**config.mk**
```make
export PLATFORM = ihp-sg13g2
export DESIGN_NAME = arm_fetch_unit_flat
export DESIGN_NICKNAME = d
export VERILOG_FILES = /design/src/rtl/arm_fetch_unit_if.sv /design/src/rtl/arm_fetch_unit.sv /design/src/flat_wrapper.sv
export SDC_FILE = /design/constraint.sdc
export NUM_CORES = 1
export LEC_CHECK = 0
export BUFFER_PORTS_ARGS = -buffer_cell sg13g2_buf_2
export CAP_MARGIN = 20
export CORE_ASPECT_RATIO = 1.2
export CORE_MARGIN = 18
export CORE_UTILIZATION = 57
export CTS_CLUSTER_SIZE = 5
export DETAILED_ROUTE_END_ITERATION = 8
export PLACE_DENSITY = 0.87
export SYNTH_ARGS = -nofsm -noshare
export SYNTH_HDL_FRONTEND = slang
export SYNTH_SLANG_ARGS = --single-unit
```
**constraint.sdc**
```tcl
create_clock -name clk -period 1.7 [get_ports clk]
set_input_delay 0.34 -clock clk [delete_from_list [all_inputs] [get_ports clk]]
set_output_delay 0.34 -clock clk [all_outputs]
set_load 0.02 [all_outputs]
```
**src/rtl/arm_fetch_unit_if.sv**
```systemverilog
// Fetch-stage bus bundle: instruction memory read port, decoder handshake and branch redirect.
// master is the fetch unit side; slave is the memory/decoder/execute environment side.
interface arm_fetch_unit_if;
   logic        mem_req;
   logic [31:0] mem_addr;
   logic        mem_ack;
   logic [31:0] mem_rdata;
   logic        fetch_valid;
   logic [31:0] fetch_ir;
   logic [31:0] fetch_pc;
   logic        fetch_ready;
   logic        branch_valid;
   logic [31:0] branch_target;

   modport master (
      output mem_req,
      output mem_addr,
      input  mem_ack,
      input  mem_rdata,
      output fetch_valid,
      output fetch_ir,
      output fetch_pc,
      input  fetch_ready,
      input  branch_valid,
      input  branch_target
   );

   modport slave (
      input  mem_req,
      input  mem_addr,
      output mem_ack,
      output mem_rdata,
      input  fetch_valid,
      input  fetch_ir,
      input  fetch_pc,
      output fetch_ready,
      output branch_valid,
      output branch_target
   );
endinterface

```
**src/rtl/arm_fetch_unit.sv**
```systemverilog
// ARM instruction fetch stage: owns the fetch PC, reads words from instruction memory into a
// small prefetch buffer and presents the head to the decoder; branches flush and redirect.
module arm_fetch_unit #(
   parameter logic [31:0] RESET_VECTOR = 32'h0000_0000,
   parameter int unsigned FIFO_DEPTH   = 2
) (
   input logic              clk,
   input logic              reset,
   arm_fetch_unit_if.master bus
);
   localparam int unsigned PTR_W = (FIFO_DEPTH > 1) ? $clog2(FIFO_DEPTH) : 1;
   localparam int unsigned CNT_W = $clog2(FIFO_DEPTH + 1);

   localparam logic [CNT_W-1:0] CNT_FULL = CNT_W'(FIFO_DEPTH);
   localparam logic [CNT_W-1:0] CNT_ONE  = CNT_W'(1);
   localparam logic [PTR_W-1:0] PTR_LAST = PTR_W'(FIFO_DEPTH - 1);

   localparam logic [1:0] ST_BOOT     = 2'd0;
   localparam logic [1:0] ST_RUN      = 2'd1;
   localparam logic [1:0] ST_REDIRECT = 2'd2;

   logic [1:0]       state_q, state_d;
   logic [31:0]      pc_q, pc_d;
   logic [CNT_W-1:0] count_q, count_d;
   logic [PTR_W-1:0] rd_ptr_q, rd_ptr_d;
   logic [PTR_W-1:0] wr_ptr_q, wr_ptr_d;
   logic [31:0]      head_ir_q, head_ir_d;
   logic [31:0]      head_pc_q, head_pc_d;

   logic [31:0] buf_ir [FIFO_DEPTH];
   logic [31:0] buf_pc [FIFO_DEPTH];

   logic req, push, pop, flush;

   function automatic logic [PTR_W-1:0] ptr_next(input logic [PTR_W-1:0] p);
      return (p == PTR_LAST) ? '0 : p + 1'b1;
   endfunction

   assign flush = bus.branch_valid;
   assign req   = (state_q == ST_RUN) && (count_q < CNT_FULL) && !bus.branch_valid;
   assign push  = req && bus.mem_ack;
   assign pop   = (count_q != '0) && bus.fetch_ready && !flush;

   always_comb begin
      state_d   = flush ? ST_REDIRECT : ST_RUN;
      pc_d      = pc_q;
      count_d   = count_q;
      rd_ptr_d  = rd_ptr_q;
      wr_ptr_d  = wr_ptr_q;
      head_ir_d = head_ir_q;
      head_pc_d = head_pc_q;

      if (flush) begin
         pc_d     = bus.branch_target & ~32'h3;
         count_d  = '0;
         rd_ptr_d = '0;
         wr_ptr_d = '0;
      end else begin
         if (push) begin
            pc_d     = pc_q + 32'd4;
            wr_ptr_d = ptr_next(wr_ptr_q);
         end
         if (pop) begin
            rd_ptr_d = ptr_next(rd_ptr_q);
         end
         if (push && !pop) begin
            count_d = count_q + 1'b1;
         end else if (pop && !push) begin
            count_d = count_q - 1'b1;
         end

         // Head registers track the next head; they hold their value while the buffer is empty.
         if (count_d != '0) begin
            if ((count_q == '0) || (pop && (count_q == CNT_ONE))) begin
               head_ir_d = bus.mem_rdata;
               head_pc_d = pc_q;
            end else begin
               head_ir_d = buf_ir[rd_ptr_d];
               head_pc_d = buf_pc[rd_ptr_d];
            end
         end
      end
   end

   always_ff @(posedge clk or negedge reset) begin
      if (!reset) begin
         state_q   <= ST_BOOT;
         pc_q      <= RESET_VECTOR;
         count_q   <= '0;
         rd_ptr_q  <= '0;
         wr_ptr_q  <= '0;
         head_ir_q <= '0;
         head_pc_q <= '0;
      end else begin
         state_q   <= state_d;
         pc_q      <= pc_d;
         count_q   <= count_d;
         rd_ptr_q  <= rd_ptr_d;
         wr_ptr_q  <= wr_ptr_d;
         head_ir_q <= head_ir_d;
         head_pc_q <= head_pc_d;
      end
   end

   always_ff @(posedge clk) begin
      if (push) begin
         buf_ir[wr_ptr_q] <= bus.mem_rdata;
         buf_pc[wr_ptr_q] <= pc_q;
      end
   end

   assign bus.mem_req     = req;
   assign bus.mem_addr    = pc_q;
   assign bus.fetch_valid = (count_q != '0);
   assign bus.fetch_ir    = head_ir_q;
   assign bus.fetch_pc    = head_pc_q;

   // A stalled request must keep its address unless a branch withdraws it.
   a_addr_stable: assert property (@(posedge clk) disable iff (!reset)
      (req && !bus.mem_ack) |=> (pc_q == $past(pc_q)));

   a_count_bound: assert property (@(posedge clk) disable iff (!reset)
      count_q <= CNT_FULL);
endmodule
```
**src/flat_wrapper.sv**
```systemverilog
// flat-port wrapper written by rule: the top's interface ports become plain ports
module arm_fetch_unit_flat 
#(
   parameter logic [31:0] RESET_VECTOR = 32'h0000_0000,
   parameter int unsigned FIFO_DEPTH   = 2
)
  (clk, reset, bus_mem_req, bus_mem_addr, bus_mem_ack, bus_mem_rdata, bus_fetch_valid, bus_fetch_ir, bus_fetch_pc, bus_fetch_ready, bus_branch_valid, bus_branch_target);
  arm_fetch_unit_if bus_i ();
  input logic clk;
  input logic reset;
  output wire logic [$bits(bus_i.mem_req)-1:0] bus_mem_req;
  output wire logic [$bits(bus_i.mem_addr)-1:0] bus_mem_addr;
  input wire logic [$bits(bus_i.mem_ack)-1:0] bus_mem_ack;
  input wire logic [$bits(bus_i.mem_rdata)-1:0] bus_mem_rdata;
  output wire logic [$bits(bus_i.fetch_valid)-1:0] bus_fetch_valid;
  output wire logic [$bits(bus_i.fetch_ir)-1:0] bus_fetch_ir;
  output wire logic [$bits(bus_i.fetch_pc)-1:0] bus_fetch_pc;
  input wire logic [$bits(bus_i.fetch_ready)-1:0] bus_fetch_ready;
  input wire logic [$bits(bus_i.branch_valid)-1:0] bus_branch_valid;
  input wire logic [$bits(bus_i.branch_target)-1:0] bus_branch_target;
  assign bus_mem_req = bus_i.mem_req;
  assign bus_mem_addr = bus_i.mem_addr;
  assign bus_i.mem_ack = bus_mem_ack;
  assign bus_i.mem_rdata = bus_mem_rdata;
  assign bus_fetch_valid = bus_i.fetch_valid;
  assign bus_fetch_ir = bus_i.fetch_ir;
  assign bus_fetch_pc = bus_i.fetch_pc;
  assign bus_i.fetch_ready = bus_fetch_ready;
  assign bus_i.branch_valid = bus_branch_valid;
  assign bus_i.branch_target = bus_branch_target;
  arm_fetch_unit #(.RESET_VECTOR(RESET_VECTOR), .FIFO_DEPTH(FIFO_DEPTH)) u_core (.clk(clk), .reset(reset), .bus(bus_i));
endmodule
```
**ihp-sg13g2_excerpts/config.mk**
```make
# From ihp-sg13g2/config.mk (excerpt)
# The design's config.mk overrides what is set with ?=.
export DONT_USE_CELLS += \
sg13g2_lgcp_1 \
sg13g2_sighold \
sg13g2_slgcp_1 \
sg13g2_dfrbp_2
export IO_PLACER_V ?= Metal2
export IO_PLACER_H ?= Metal3
export MIN_ROUTING_LAYER    ?= Metal2
export MAX_ROUTING_LAYER    ?= Metal5
```
**ihp-sg13g2_excerpts/tech.lef**
```lef
# From ihp-sg13g2/lef/sg13g2_tech.lef (excerpt)
LAYER Metal1
  TYPE ROUTING ;
  DIRECTION HORIZONTAL ;
  PITCH 0.42 ;
  WIDTH 0.16 ;
END Metal1
LAYER Metal2
  TYPE ROUTING ;
  DIRECTION VERTICAL ;
  PITCH 0.48 ;
  WIDTH 0.20 ;
END Metal2
LAYER Metal3
  TYPE ROUTING ;
  DIRECTION HORIZONTAL ;
  PITCH 0.42 ;
  WIDTH 0.20 ;
END Metal3
LAYER Metal4
  TYPE ROUTING ;
  DIRECTION VERTICAL ;
  PITCH 0.48 ;
  WIDTH 0.20 ;
END Metal4
LAYER Metal5
  TYPE ROUTING ;
  DIRECTION HORIZONTAL ;
  PITCH 0.42 ;
  WIDTH 0.20 ;
END Metal5
# From ihp-sg13g2/lef/sg13g2_stdcell.lef (excerpt)
SITE CoreSite
  CLASS CORE ;
  SIZE 0.48 BY 3.78 ;
END CoreSite
```
**ihp-sg13g2_excerpts/setRC.tcl**
```tcl
# From ihp-sg13g2/setRC.tcl (excerpt)
# kohm/um and pF/um, for estimates until the routed wires are extracted.
set_layer_rc -layer Metal2 -resistance 2.53519E-03 -capacitance 1.69121E-04
set_layer_rc -layer Metal3 -resistance 1.54329E-03 -capacitance 1.82832E-04
set_layer_rc -layer Metal4 -resistance 6.31424E-04 -capacitance 1.66454E-04
set_layer_rc -layer Metal5 -resistance 6.84051E-04 -capacitance 8.57431E-05
set_wire_rc -signal -resistance 2.07259E-03 -capacitance 1.73072E-04
set_wire_rc -clock -resistance 2.48603E-03 -capacitance 1.44812E-04
```
**ihp-sg13g2_excerpts/cells.lib**
```liberty
/* Excerpt of the cell library that the flow read, with its values unchanged. It holds, for a
   selection of cell families, the type with the most instances after synthesis of the first run.
   Some cells of the worst setup path after layout of the first run are included. Some of that
   path's arcs have their delay table, with only the index points near the path's slews and loads.
   Where several tables fit an arc's edges, the slowest sets its delay; tables that set no delay on
   this path are left out. The other tables are samples, cut to their first index points. Other
   cells, attributes and tables are omitted. */
/* ihp-sg13g2/lib/sg13g2_stdcell_typ_1p20V_25C.lib */
library (sg13g2_stdcell_typ_1p20V_25C) {
  delay_model : table_lookup;
  capacitive_load_unit (1,pf);
  leakage_power_unit : "1pW";
  time_unit : "1ns";
  voltage_unit : "1V";
  input_threshold_pct_fall : 50;
  input_threshold_pct_rise : 50;
  nom_temperature : 25;
  nom_voltage : 1.2;
  output_threshold_pct_fall : 50;
  output_threshold_pct_rise : 50;
  slew_lower_threshold_pct_fall : 20;
  slew_lower_threshold_pct_rise : 20;
  slew_upper_threshold_pct_fall : 80;
  slew_upper_threshold_pct_rise : 80;
  operating_conditions (sg13g2_stdcell_typ_1p20V_25C) {
    process : 1;
    temperature : 25;
    voltage : 1.2;
  }
  lu_table_template (TIMING_DELAY_7x7ds1) {
    variable_1 : input_net_transition;
    variable_2 : total_output_net_capacitance;
  }
  power_lut_template (passive_POWER_7x1ds1) {
    variable_1 : input_transition_time;
  }
  cell (sg13g2_a21o_1) {
    area : 12.7008;
    cell_leakage_power : 158.296;
    pin (X) {
      direction : "output";
      function : "((A1*A2)+B1)";
    }
    pin (A1) {
      direction : "input";
      capacitance : 0.00271758;
    }
    pin (A2) {
      direction : "input";
      capacitance : 0.00280734;
    }
    pin (B1) {
      direction : "input";
      capacitance : 0.00263163;
    }
  }
  cell (sg13g2_a21oi_2) {
    area : 14.5152;
    pin (Y) {
      direction : "output";
      function : "!((A1*A2)+B1)";
      timing () {
        related_pin : "A1";
        timing_sense : negative_unate;
        timing_type : combinational;
        cell_rise (TIMING_DELAY_7x7ds1) {
          index_1 ("0.0966, 0.174");
          index_2 ("0.001, 0.0468");
          values ( \
            "0.0672979, 0.210893", \
            "0.0802396, 0.238021" \
          );
        }
      }
    }
    pin (A1) {
      direction : "input";
      capacitance : 0.00581304;
    }
    pin (A2) {
      direction : "input";
      capacitance : 0.00608028;
    }
    pin (B1) {
      direction : "input";
      capacitance : 0.00564011;
    }
  }
  cell (sg13g2_and2_1) {
    area : 9.072;
    cell_leakage_power : 137.61;
    pin (X) {
      direction : "output";
      function : "(A*B)";
    }
    pin (A) {
      direction : "input";
      capacitance : 0.00254256;
    }
    pin (B) {
      direction : "input";
      capacitance : 0.00253612;
    }
  }
  cell (sg13g2_dfrbpq_1) {
    area : 48.9888;
    cell_leakage_power : 510.516;
    pin (Q) {
      direction : "output";
      function : "IQ";
      timing () {
        related_pin : "CLK";
        timing_sense : non_unate;
        timing_type : rising_edge;
        cell_fall (TIMING_DELAY_7x7ds1) {
          index_1 ("0.0186, 0.0966");
          index_2 ("0.001, 0.0234");
          values ( \
            "0.154285, 0.209118", \
            "0.191894, 0.246853" \
          );
        }
      }
    }
    pin (CLK) {
      direction : "input";
      capacitance : 0.00276968;
      internal_power () {
        rise_power (passive_POWER_7x1ds1) {
          index_1 ("0.0186, 0.0966");
          values ( \
            "0.0110468, 0.0106605" \
          );
        }
      }
    }
    pin (D) {
      direction : "input";
      capacitance : 0.00141962;
    }
    pin (RESET_B) {
      direction : "input";
      capacitance : 0.00508666;
    }
    ff (IQ,IQN) {
      clear : "RESET_B'";
      clocked_on : "CLK";
      next_state : "D";
    }
  }
  cell (sg13g2_mux2_1) {
    area : 18.144;
    cell_leakage_power : 246.339;
    pin (X) {
      direction : "output";
      function : "(!S*A0)+(S*A1)";
      timing () {
        related_pin : "S";
        timing_sense : negative_unate;
        timing_type : combinational;
        when : "(A0 * !A1)";
        cell_fall (TIMING_DELAY_7x7ds1) {
          index_1 ("0.0186, 0.0966, 0.174, 0.3294");
          index_2 ("0.001, 0.0234");
          values ( \
            "0.138607, 0.204684", \
            "0.171992, 0.237997", \
            "0.193266, 0.259153", \
            "0.223782, 0.289763" \
          );
        }
      }
    }
    pin (A0) {
      direction : "input";
      capacitance : 0.00278055;
    }
    pin (A1) {
      direction : "input";
      capacitance : 0.00288461;
    }
    pin (S) {
      direction : "input";
      capacitance : 0.00505031;
    }
  }
  cell (sg13g2_nand4_1) {
    area : 10.8864;
    pin (Y) {
      direction : "output";
      function : "!(A*B*C*D)";
      timing () {
        related_pin : "D";
        timing_sense : negative_unate;
        timing_type : combinational;
        cell_fall (TIMING_DELAY_7x7ds1) {
          index_1 ("0.0186, 0.0966, 0.174");
          index_2 ("0.001, 0.0234");
          values ( \
            "0.0829563, 0.26089", \
            "0.108794, 0.289985", \
            "0.1265, 0.313436" \
          );
        }
      }
    }
    pin (A) {
      direction : "input";
      capacitance : 0.00287103;
    }
    pin (B) {
      direction : "input";
      capacitance : 0.00301034;
    }
    pin (C) {
      direction : "input";
      capacitance : 0.00302907;
    }
    pin (D) {
      direction : "input";
      capacitance : 0.00299934;
    }
  }
}
```
* Word-level counts from Yosys, hierarchy flattened
Memory sizes are Yosys's and may differ from the RTL's.
Index checks and enable logic that the tools add are counted.
Widths: inputs -> output; s select.
** Word-level totals
- Register bits after elaboration :: 102
- Memory bits (writable) :: 128
- Bits of input ports :: 69
- Output and inout bits :: 98
- Word-level logic and storage cells :: 53
- Memories kept :: 2
** Memories
- u_core.buf_ir :: depth 2, bits a word 32, rd ports 1, clocked after Yosys merged registers in 0, wr ports 1, RTL line arm_fetch_unit.sv:30 : logic [31:0] buf_ir [FIFO_DEPTH];
- u_core.buf_pc :: depth 2, bits a word 32, rd ports 1, clocked after Yosys merged registers in 0, wr ports 1, RTL line arm_fetch_unit.sv:31 : logic [31:0] buf_pc [FIFO_DEPTH];
** Operators by class
- Add/sub/neg operators :: 5
- Order comparisons :: 1
- Equal/unequal tests :: 2
- Multiplexer cells :: 18
- Bitwise operators :: 1
- Reductions and logical operators :: 17
** Operator list (number)
- $mux 32 :: 4
- $add 32x3->32 const B :: 1
- $mux 2 :: 5
- $mux 1 :: 9
- $logic_and 1x1->1 :: 8
- $reduce_bool 2->1 :: 3
- $eq 2x1->1 const B :: 2
- $logic_not 1->1 :: 3
- $add 1x1->1 const B :: 2
- $add 2x1->2 const B :: 1
- $logic_not 2->1 :: 1
- $lt 2x2->1 const B :: 1
- $reduce_and 2->1 :: 1
- $sub 2x1->2 const B :: 1
- $logic_or 1x1->1 :: 1
- $not 1->1 :: 1

* Depth between registers and ports, before layout
Gate-level depths: netlist of the first run.
- Depth after elaboration :: 11
- Gate-level depth with buffers :: 10
- Depth with buffers taken out :: 5

* Least setup slack after synthesis of the first run
No wires, ideal clock.
- Path type :: in2reg
- From :: in bus_branch_valid
- To :: reg u_core.head_ir_q[0], in the netlist u_core.bus.fetch_ir[0]
- Library setup time :: 0.119 ns
- Data arrival time :: 1.274 ns
- Required time :: 1.581 ns
- Slack :: 0.307 ns
- Cell stages on the path :: 9
- Path through :: buf_2 inv_2 nand4_1 buf_2 a21oi_2 buf_8 buf_2 mux2_1 a21o_1
** Between the ends
- Word-level cells in the longest chain between the ends :: 10
** Ends and longest elaborated chain
- start: declaration :: RTL line flat_wrapper.sv:19 : input wire logic [$bits(bus_i.branch_valid)-1:0] bus_branch_valid;
- $logic_not 1->1 :: RTL line arm_fetch_unit.sv:40, arm_fetch_unit.sv:42
- $logic_and 1x1->1 :: RTL line arm_fetch_unit.sv:40 : assign req = (state_q == ST_RUN) && (count_q < CNT_FULL) && !bus.branch_valid;
- $logic_and 1x1->1 :: RTL line arm_fetch_unit.sv:41 : assign push = req && bus.mem_ack;
- $logic_not 1->1 :: RTL line arm_fetch_unit.sv:68 : end else if (pop && !push) begin
- $logic_and 1x1->1 :: RTL line arm_fetch_unit.sv:68
- $mux 2 :: RTL line arm_fetch_unit.sv:68
- $mux 2 :: RTL line arm_fetch_unit.sv:66 : if (push && !pop) begin
- $mux 2 :: RTL line arm_fetch_unit.sv:53 : if (flush) begin
- $reduce_bool 2->1 :: RTL line arm_fetch_unit.sv:73 : if (count_d != '0) begin
- $reduce_and 2->1 (no line)
- end signal: assignment :: RTL line arm_fetch_unit.sv:100 : head_ir_q <= head_ir_d;
- end: declaration :: RTL line arm_fetch_unit.sv:27 : logic [31:0] head_ir_q, head_ir_d;
Parallel ways exist; a longest one is shown, timed or not. The select of a mux whose other input is x is not followed.
A chain may end at the register's enable or synchronous reset.

* Worst setup path after layout of the first run
- From :: reg u_core.count_q[1]
- To :: reg u_core.head_ir_q[20], in the netlist u_core.bus.fetch_ir[20]
** Between the ends
- Word-level cells in the longest chain between the ends :: 11
** Ends and longest elaborated chain
- start: declaration :: RTL line arm_fetch_unit.sv:24 : logic [CNT_W-1:0] count_q, count_d;
- start signal: assignment :: RTL line arm_fetch_unit.sv:97 : count_q <= count_d;
- $lt 2x2->1 :: RTL line arm_fetch_unit.sv:40
- $logic_and 1x1->1 (2 in a row) :: RTL line arm_fetch_unit.sv:40
- $logic_and 1x1->1 :: RTL line arm_fetch_unit.sv:41
- $logic_not 1->1 :: RTL line arm_fetch_unit.sv:68
- $logic_and 1x1->1 :: RTL line arm_fetch_unit.sv:68
- $mux 2 :: RTL line arm_fetch_unit.sv:68
- $mux 2 :: RTL line arm_fetch_unit.sv:66
- $mux 2 :: RTL line arm_fetch_unit.sv:53
- $reduce_bool 2->1 :: RTL line arm_fetch_unit.sv:73
- $reduce_and 2->1 (no line)
Parallel ways exist; a longest one is shown, timed or not. The select of a mux whose other input is x is not followed.

* Cells and area after synthesis of the first run, for the excerpt's cell types
** Cells by type
- mux2_1 :: number 230, area 4173.1 um^2
- dfrbpq_1 :: number 222, area 10875.5 um^2
- and2_1 :: number 73, area 662.3 um^2
- a21o_1 :: number 65, area 825.6 um^2
- nand4_1 :: number 18, area 196.0 um^2
- a21oi_2 :: number 1, area 14.5 um^2
- other types (26) :: number 303, area 2822.5 um^2
- total :: number 912, area 19569.4 um^2

* Cell delays on the worst setup path of the routed design of the first run
Extracted parasitics: loads include the wires, and delays are computed at the effective capacitance, not at the whole load.
** Launch
- Path type :: reg2reg
- Clock arrival at the launching flip-flop :: 0.3015 ns
** Arc by arc
- dfrbpq_1 :: arc CLK->Q, edges rise->fall, wire delay to the input 0.0000 ns, slew at the input 0.0212 ns, load capacitance 0.0222 pF, arc delay 0.2073 ns
- nor2_1 :: arc A->Y, edges fall->rise, wire delay to the input 0.0003 ns, slew at the input 0.0757 ns, load capacitance 0.0177 pF, arc delay 0.1611 ns
- nand4_1 :: arc D->Y, edges rise->fall, wire delay to the input 0.0001 ns, slew at the input 0.1616 ns, load capacitance 0.0102 pF, arc delay 0.2000 ns
- a21oi_2 :: arc A1->Y, edges fall->rise, wire delay to the input 0.0001 ns, slew at the input 0.1474 ns, load capacitance 0.0189 pF, arc delay 0.1352 ns
- buf_2 :: arc A->X, edges rise->rise, wire delay to the input 0.0004 ns, slew at the input 0.1133 ns, load capacitance 0.0696 pF, arc delay 0.2006 ns
- buf_2 :: arc A->X, edges rise->rise, wire delay to the input 0.0035 ns, slew at the input 0.1478 ns, load capacitance 0.0622 pF, arc delay 0.2024 ns
- mux2_1 :: arc S->X, edges rise->fall, wire delay to the input 0.0008 ns, slew at the input 0.1337 ns, load capacitance 0.0054 pF, arc delay 0.1950 ns
- a21o_1 :: arc B1->X, edges fall->fall, wire delay to the input 0.0001 ns, slew at the input 0.0411 ns, load capacitance 0.0050 pF, arc delay 0.1110 ns
** At the end point
- Data arrival time :: 1.7195 ns
- Required time :: 1.8899 ns
- Slack :: 0.1704 ns

==> results.toml, run 1 <==
[synth]
synth-seq-cells = 222
yosysUniqueCellTypes = 32
synth_top_cell_area_share = 0.556
syn_inst = 912
yosysSeqAreaShare = 0.556
synthMostInstantiatedCell = "mux2_1"
synthTopCellsByArea = "dfrbpq_1 (56%), mux2_1 (21%), a21o_1 (4.2%), and2_1 (3.4%), buf_2 (2.0%)"
synth_top_area_cell = "dfrbpq_1"
netlist_area_um2 = 19600
syn_avg_cell_area_um2 = 21.5
yosys_warnings = 1
synthTopCellsByCount = "mux2_1 (230), dfrbpq_1 (222), and2_1 (73)"
synth_flop_cell = "dfrbpq_1"

[sta]
drv_fanout = 0
drv_slew = 0
fin_skew_ns = 0.0115
final-setup-viol-count = 0
worst_slack_ns = 0.170
setup_tns_ns = 0
hold_ws_ns = 0.193
min_period_over_period = 0.900
maxSlewHeadroom = 0.860
timing.fmax_mhz = 654
rsz0062_at_grt = "no"
period_needed_ns = 1.53
worst_pin_slew_ns = 0.352
finalHoldViolCount = 0

[route]
wl_metal3_mm = 16.7
drcViolationCount = 0
metal4_length_um = 807
antenna_left = 0
drt-wirelength-per-cell_um = 29.4
wl_mm = 38.3
drt-pass1-iter-count = 4
post_drt_via_cell_ratio = 6.00
drt_iter0_drc = 382
drt-metal2-wl_mm = 20.7
vias = 7802

[cells_and_area]
drive_gt1_frac = 0.201
multi_input_comb_area_um2 = 7680
fillers = 1359
register_area_um2 = 10900
finalNetCount = 1368
post_layout_nonfiller_instances = 1301
area_delta_synth_final_pct = 25.5
diodes = 0

[placed_design]
post-dp-hpwl_mm = 28.8
dp_slack_ns = 0.0990
dpl.cell_count = 1243
place.gp.congestion = 0.543
io_buffers = 160

[floorplanning]
fp.dieArea_um2 = 49000
taps = 0
row_count = 53
io_pins = 167
core_um2 = 33800
die_x_um = 205
die_y_um = 239
initial_core_util = 0.580

[outcome]
status = "completed"

[global_routing]
overflow = 0
grt_pass1_wl_mm = 58.9
grt_pass1_vias = 8210
grt_use_total = 0.103
antenna_found_initial = 0
grt_start_max_net_pins = 9

[power]
pwr_density_cell_nw_per_um2 = 705
power_mw = 17.3
leakage_nw = 790
max-vdd-ir-drop_v = 0.0134

[cts]
cts_hold_buf = 0
cts_root_buf = "buf_8"
cts_buffers = 54
cts.path.max_buffers = 3
cts_tree = "built"
clk_pin_slew_worst_paths_ns = 0.02
postCtsSetupBuffers = 0
cts_sinks = 222
clk_latency_ns = 0.31
cts.htree.levels = 3

[worst_setup_path]
crit_chain = "nor2_1 -> nand4_1 -> a21oi_2 -> buf_2 -> buf_2 -> mux2_1 -> a21o_1"
start_kind = "flop"
worst_path_largest_cell_delay_ns = 0.21
critical_path.endpoint_type = "flop"
critPathRequiredTime_ns = 1.89
arrival_ns = 1.72
crit_family = "buffers and inverters"
critical_path.slowest_cell = "dfrbpq_1"
path_buf_inv = 2
cp_max_fo = 8
cpMostUsedCell = "buf_2"
crit_type = "flop to flop"

[worst_hold_path]
hold_path_class = "primary input to flop"

[flow_run]
drv_cap = 0
[worst paths after layout]
check	startpoint	endpoint	slack (ns)	depth (start not counted)
max in group asynchronous	reset	u_core.bus.fetch_pc[26]	0.88	3
hold reg to reg	u_core.buf_pc[0][16]	u_core.buf_pc[0][16]	0.28	2
setup reg to reg	u_core.count_q[1]	u_core.bus.fetch_ir[20]	0.17	7
min in group asynchronous	reset	u_core.bus.mem_addr[2]	0.32	1
hold / removal	bus_branch_target[21]	u_core.bus.mem_addr[21]	0.19	3
setup / recovery	u_core.count_q[1]	u_core.bus.fetch_ir[20]	0.17	7
[tightest hold or removal path: stages]
cell	delay (ns)
buf_2	0.06
inv_1	0.03
o21ai_1	0.04
[area by class of cell]
cell class / instances / share of cell area
flip-flops and latches: 222 / 0.443
multi-input cells: 587 / 0.313
repair buffers: 291 / 0.105
clock buffers: 58 / 0.0982
tie cells: 128 / 0.0378
inverters: 15 / 0.00340
[sequential cells by signal, summed over array words and instances (netlist names)]
name	count
u_core.count_q	2
u_core.buf_ir	64
u_core.bus.fetch_pc	30
u_core.rd_ptr_q	1
u_core.state_q	2
u_core.bus.fetch_ir	32
u_core.bus.mem_addr	30
u_core.wr_ptr_q	1
u_core.buf_pc	60
[through the flow]
stage / utilization / instance area, µm²
2_1_floorplan: - / 20500
3_3_place_gp: 0.656 / 22200
3_5_place_dp: 0.656 / 22200
4_1_cts: 0.728 / 24600
5_1_grt: 0.728 / 24600
6_report: 0.728 / 24600
[layer usage]
metal	share of wire	vias to the layer above	GRT usage
Metal4	0.021	4	0.000627
Metal1	-	4034	-
Metal3	0.44	176	0.158
Metal2	0.54	3588	0.265
Metal5	0.00094	-	0
[report_power, final]
part / switching (mW) / internal [mW]
registers: 0.401 / 8.39
logic: 1.06 / 1.19
clock network: 1.78 / 4.50
total: 3.24 / 14.1
[what timing repair did]
action / CTS / global route
gates resized for setup: 0 / 1
endpoints found under the setup margin: 0 / 7
endpoints found under the hold margin: 0 / 0
[kinds of logic after synthesis]
group / Yosys count / synth area share
AO/OA/AOI/OAI: 138 / 0.0788
XOR/XNOR: 3 / 0.00223
buffers and inverters: 101 / 0.0509
flip-flops: 222 / 0.556
multiplexers: 230 / 0.213
other: 2 / 0.000742
AND/OR/NAND/NOR: 216 / 0.0984
[cells in the final DEF, fill, tap and decap left out, types with 8 or more instances in the layout]
master | synthesis | final
buf_16 | 0 | 48
buf_1 | 29 | 93
and2_1 | 73 | 73
tiehi | 1 | 124
a21o_1 | 65 | 65
dfrbpq_1 | 222 | 222
inv_1 | 14 | 14
nand3_1 | 17 | 17
buf_4 | 2 | 12
buf_2 | 43 | 183
nand4_1 | 18 | 18
buf_8 | 12 | 13
mux2_1 | 230 | 230
a22oi_1 | 18 | 18
o21ai_1 | 43 | 43
nor2_1 | 28 | 28
nand2_1 | 49 | 49
a21oi_1 | 8 | 8
Note: power is estimated with default switching activity, not from simulation.
==> run 2, diff against run 1 <==
==> constraint.sdc (replaced) <==
create_clock -name clk -period 1.5 [get_ports clk]
set_input_delay 0.3 -clock clk [delete_from_list [all_inputs] [get_ports clk]]
set_output_delay 0.3 -clock clk [all_outputs]
set_load 0.02 [all_outputs]
==> run 2 against run 1 <==
  * Critical endpoint is now u_core.bus.mem_addr[24]
  * Sequential share of layout area is 0.52 points lower
  * Die area stayed put
  * Setup slack worse by 0.090 ns
  * Via count is 2.7% higher
  * Final area is 1.2% higher
  * Sequential power is 13% higher
==> results.toml, run 2 (synthesis results as in run 1) <==
[cells_and_area]
stdcell_area_um2 = 24900
finalNetCount = 1384
diodes = 0
fillers = 1332
largest_register_ffs = 64
drive_gt1_frac = 0.210
register_area_um2 = 10900
layout_commonest_cell = "mux2_1"
multi_input_comb_area_um2 = 7700
area_delta_synth_final_pct = 27.0
largest-register = "u_core.buf_ir"
final_cell_mix = "mux2_1 (230), dfrbpq_1 (222), buf_2 (184)"

[floorplanning]
core_um2 = 33800
die_x_um = 205
initial_core_util = 0.580
io_pins = 167
row_count = 53
taps = 0
fp.dieArea_um2 = 49000
die_y_um = 239

[sta]
worst_pin_slew_ns = 0.285
maxSlewHeadroom = 0.886
timing.fmax_mhz = 705
min_period_over_period = 0.946
drv_fanout = 0
drv_slew = 0
final-setup-viol-count = 0
period_needed_ns = 1.42
fin_skew_ns = 0.0153
rsz0062_at_grt = "no"
finalHoldViolCount = 0
setup_tns_ns = 0

[cts]
cts_buffers = 54
cts.htree.levels = 3
cts.path.max_buffers = 3
cts_hold_buf = 0
cts_sinks = 222
clk_pin_slew_worst_paths_ns = 0.02
clk_latency_ns = 0.31
cts_root_buf = "buf_8"
cts_tree = "built"

[placed_design]
placed_cell_area_um2 = 22400
post-dp-hpwl_mm = 29.3
place.gp.congestion = 0.539
io_buffers = 160

[power]
p_switching_mw = 3.73
comb_power_share = 0.131
pwr_density_cell_nw_per_um2 = 793
p_int_mw = 16.0
max-vdd-ir-drop_v = 0.0221
swShare = 0.189
power.share.clock = 0.362
pwr-share-seq = 0.506
leakage_nw = 781

[worst_setup_path]
r2r_slack_ns = 0.08
start_kind = "flop"
critical_path.endpoint_type = "flop"
path_buf_inv = 1
regToRegStartpoint = "u_core.bus.mem_addr[21]"
r2r_end = "u_core.bus.mem_addr[24]"
crit_chain = "nand4_1 -> buf_1 -> nor2_1 -> nand4_1 -> o21ai_1 -> nand3_1"
crit_family = "simple AND/OR/NAND/NOR gates"
critical_path.slowest_cell = "dfrbpq_1"
worst_path_largest_cell_delay_ns = 0.27
cpMostUsedCell = "nand4_1"
path_depth = 6
crit_type = "flop to flop"
arrival_ns = 1.60
cp_max_fo = 7
critPathRequiredTime_ns = 1.68
worst_r2r_path_depth = 6

[route]
drt-wirelength-per-cell_um = 30.1
antenna_left = 0
drt_iter0_drc = 439
vias = 8011
wl_mm = 39.7
drcViolationCount = 0
post_drt_via_cell_ratio = 6.08
drt-pass1-iter-count = 4

[global_routing]
grt_use_total = 0.107
grt_pass1_vias = 8358
antenna_found_initial = 0
grt_pass1_wl_mm = 61.1
overflow = 0
grt_start_max_net_pins = 9

[worst_hold_path]
min_from = "bus_branch_target[20]"
hold_path_class = "primary input to flop"
hold_end = "u_core.bus.mem_addr[20]"
hold_path_depth = 3

[outcome]
status = "completed"

[flow_run]
drv_cap = 0
-- run 2: cell types whose count changed in the layout (fill, tap and decap cells not counted) --
| cell | delta |
|---|---|
| nor2_2 | +1 |
| buf_2 | +1 |
| and4_1 | -1 |
| and2_1 | -1 |
| buf_1 | +5 |
| and4_2 | +1 |
| nor4_1 | -1 |
| and2_2 | +1 |
| buf_8 | +9 |
| buf_4 | +1 |
| nor2_1 | -1 |
| nor4_2 | +1 |
-- run 2: how the worst max path moves through the flow --
stage,start,endpoint,slack (ns)
after global placement,bus_branch_valid,u_core.bus.fetch_ir[11],-0.06
after CTS,u_core.count_q[1],u_core.bus.fetch_ir[24],0.04
after floorplan,bus_branch_valid,u_core.bus.fetch_ir[0],0.15
final,u_core.bus.mem_addr[21],u_core.bus.mem_addr[24],0.08
after global routing,u_core.count_q[1],u_core.bus.fetch_pc[15],0.0008
after detailed placement,bus_branch_valid,u_core.bus.fetch_pc[4],-0.09
-- run 2: worst register-to-register path, stage delays in order (launching register included) --
cell      delay, ns
dfrbpq_1       0.27
nand4_1        0.18
buf_1          0.16
nor2_1         0.19
nand4_1        0.24
o21ai_1        0.16
nand3_1        0.10
-- run 2: final cells by class --
cell class / count / share of cell area
Timing Repair Buffer: 307 / 0.115
Sequential cell: 222 / 0.438
Tie cell: 128 / 0.0374
Clock buffer: 58 / 0.0971
Multi-Input combinational cell: 587 / 0.310
Inverter: 15 / 0.00336
-- run 2: timing repair --
item	4_1_cts	5_1_grt
setup endpoints to repair	41	54
pin swaps	1	5
resized for setup	2	6
setup buffers	4	2
hold endpoints to repair	0	0
-- run 2: power by group through the flow --
stage | Clock (mW) | Sequential [mW] | Combinational (mW)
after floorplan | 0 | 10.2 | 1.32
after global placement | 0 | 9.97 | 2.49
after detailed placement | 0 | 10.0 | 2.56
after CTS | 7.16 | 9.97 | 2.60
after global routing | 7.42 | 10.1 | 2.80
final | 7.14 | 9.97 | 2.59
-- run 2: per-layer routing --
metal	wire, µm	global-route usage
Metal4	997	0.0000895
Metal5	0	0
Metal2	21500	0.276
Metal3	17300	0.164
-- run 2: through the flow --
| step | util | cells | total power, mW | hold slack, ns | setup slack, ns |
|---|---|---|---|---|---|
| 6_report | 0.736 | 1317 | 19.7 | 0.156 | 0.0806 |
| 5_1_grt | 0.736 | 1317 | 20.3 | 0.129 | 0.000818 |
| 4_1_cts | 0.735 | 1316 | 19.7 | 0.134 | 0.0373 |
| 3_5_place_dp | 0.663 | 1254 | 12.6 | 0.276 | -0.0908 |
| 3_3_place_gp | 0.662 | 1253 | 12.5 | 0.272 | -0.0633 |
| 2_1_floorplan | - | 1038 | 11.5 | 0.262 | 0.147 |
==> run 3, diff against run 2 <==
--- a/config.mk
+++ b/config.mk
@@ -9,10 +9,10 @@
 export CAP_MARGIN = 20
 export CORE_ASPECT_RATIO = 1.2
 export CORE_MARGIN = 18
-export CORE_UTILIZATION = 57
+export CORE_UTILIZATION = 52
 export CTS_CLUSTER_SIZE = 5
 export DETAILED_ROUTE_END_ITERATION = 8
-export PLACE_DENSITY = 0.87
+export PLACE_DENSITY = 0.84
 export SYNTH_ARGS = -nofsm -noshare
 export SYNTH_HDL_FRONTEND = slang
 export SYNTH_SLANG_ARGS = --single-unit
==> constraint.sdc (replaced) <==
create_clock -name clk -period 1.2 [get_ports clk]
set_input_delay 0.24 -clock clk [delete_from_list [all_inputs] [get_ports clk]]
set_output_delay 0.24 -clock clk [all_outputs]
set_load 0.02 [all_outputs]
==> run 3 against run 2 <==
  * The flow now finishes with violations (negative setup slack)
  * Combinational power up 36%
  * Total power is 27% higher
  * Sequential cell count is the same
  * Critical path depth up 1
  * Setup slack got worse by 0.18 ns
  * Core utilization increased by 0.94 points
  * Critical path type unchanged
  * Highest routed layer is now Metal5
==> results.toml, run 3 (synthesis results as in run 1) <==
[cells_and_area]
post_layout_nonfiller_instances = 1397
final_cell_mix = "mux2_1 (230), dfrbpq_1 (215), buf_2 (199)"
largest_register_ffs = 64
diodes = 0
layout_commonest_cell = "mux2_1"
fillers = 1307
finalNetCount = 1455
drive_gt1_frac = 0.271
area_delta_synth_final_pct = 39.9
largest-register = "u_core.buf_ir"

[worst_setup_path]
start_kind = "flop"
critPathRequiredTime_ns = 1.39
arrival_ns = 1.49
crit_type = "flop to flop"
critical_path.endpoint_type = "flop"
cp_max_fo = 4

[cts]
cts_sinks = 222
cts.path.max_buffers = 3
clk_latency_ns = 0.31
cts_root_buf = "buf_8"
cts_tree = "built"
clk_pin_slew_worst_paths_ns = 0.02
cts.htree.levels = 3
cts_hold_buf = 0
cts_buffers = 54

[placed_design]
dpl.cell_count = 1295
place.gp.congestion = 0.536
io_buffers = 160
post-dp-hpwl_mm = 30.0

[floorplanning]
die_y_um = 249
core_um2 = 36700
fp.dieArea_um2 = 53000
row_count = 55
io_pins = 167
initial_core_util = 0.533
die_x_um = 213
taps = 0

[global_routing]
overflow = 0
grt_use_total = 0.104
grt_start_max_net_pins = 9
antenna_found_initial = 0
grt_pass1_wl_mm = 63.8
grt_pass1_vias = 8676

[sta]
maxSlewHeadroom = 0.907
worst_slack_ns = -0.101
period_needed_ns = 1.30
timing.fmax_mhz = 768
finalHoldViolCount = 0
min_period_over_period = 1.08
hold_ws_ns = 0.101
final-setup-viol-count = 183
rsz0062_at_grt = "yes"
drv_fanout = 0
fin_skew_ns = 0.00999
drv_slew = 0
worst_pin_slew_ns = 0.233

[route]
wl_mm = 43.9
post_drt_via_cell_ratio = 6.07
drcViolationCount = 0
drt-wirelength-per-cell_um = 31.4
drt_iter0_drc = 596
metal4_length_mm = 1.83
antenna_left = 0
wl_metal3_mm = 17.7
drt-metal2-wl_mm = 24.3
vias = 8481
drt-pass1-iter-count = 5

[worst_hold_path]
hold_path_class = "primary input to flop"

[outcome]
violations = "negative setup slack"
status = "complete, but fails checks"

[power]
pwr_density_cell_nw_per_um2 = 916
leakage_nw = 893
max-vdd-ir-drop_v = 0.0129

[flow_run]
drv_cap = 0
run 3: per-stage QoR:
stage / power, mW / setup slack (ns) / setup TNS [ns] / instance area, µm² / utilization
after floorplan: 14.5 / -0.0464 / -1.23 / 20900 / -
after global placement: 15.7 / -0.192 / -23.40 / 23300 / 0.635
after detailed placement: 15.8 / -0.235 / -30.56 / 23300 / 0.635
after CTS: 25.0 / -0.0513 / -1.86 / 26700 / 0.726
after global routing: 25.8 / -0.138 / -18.38 / 27400 / 0.746
final: 25.1 / -0.101 / -6.48 / 27400 / 0.746
run 3: worst paths after layout:
path	start	end	slack [ns]	cells after the start
worst max-delay path	u_core.bus.mem_addr[2]	u_core.bus.mem_addr[31]	-0.10	7
worst min-delay path	bus_branch_target[20]	u_core.bus.mem_addr[20]	0.10	3
worst max register to register	u_core.bus.mem_addr[2]	u_core.bus.mem_addr[31]	-0.10	7
worst min register to register	u_core.buf_pc[1][8]	u_core.buf_pc[1][8]	0.28	2
max in group asynchronous	reset	u_core.bus.fetch_ir[8]	0.63	3
min in group asynchronous	reset	u_core.bus.fetch_pc[29]	0.24	1
run 3: timing repair:
item,4_1_cts,5_1_grt
resized for setup,67,61
endpoints found under the setup margin,204,213
setup buffers,18,19
pin swaps,16,37
run 3: metal layers:
metal   track usage  up-vias  part of all wire
Metal5            0        -           0.00025
Metal1            -     4212                 -
Metal2        0.273     3989              0.55
Metal3        0.153      278              0.40
Metal4      0.00332        2             0.042
run 3: where the power goes:
| group | switching [mW] | total (mW) | internal, mW |
|---|---|---|---|
| Sequential | 0.566 | 12.5 | 11.9 |
| Combinational | 1.66 | 3.51 | 1.85 |
| Clock | 2.66 | 9.12 | 6.46 |
| Total | 4.89 | 25.1 | 20.2 |
run 3: cell type report:
| type | instances | area [µm²] | area share |
|---|---|---|---|
| Tie cell | 128 | 929 | 0.0339 |
| Inverter | 15 | 94.3 | 0.00345 |
| Clock buffer | 67 | 2480 | 0.0905 |
| Sequential cell | 222 | 10900 | 0.398 |
| Multi-Input combinational cell | 587 | 7780 | 0.284 |
| Timing Repair Buffer | 378 | 5210 | 0.190 |
run 3: critical path, cell delays in order (launching register included):
cell	delay (ns)
dfrbpq_2	0.20
nand4_1	0.12
buf_4	0.11
nor4_2	0.22
and2_2	0.22
buf_1	0.10
nand4_1	0.13
nand3_1	0.07
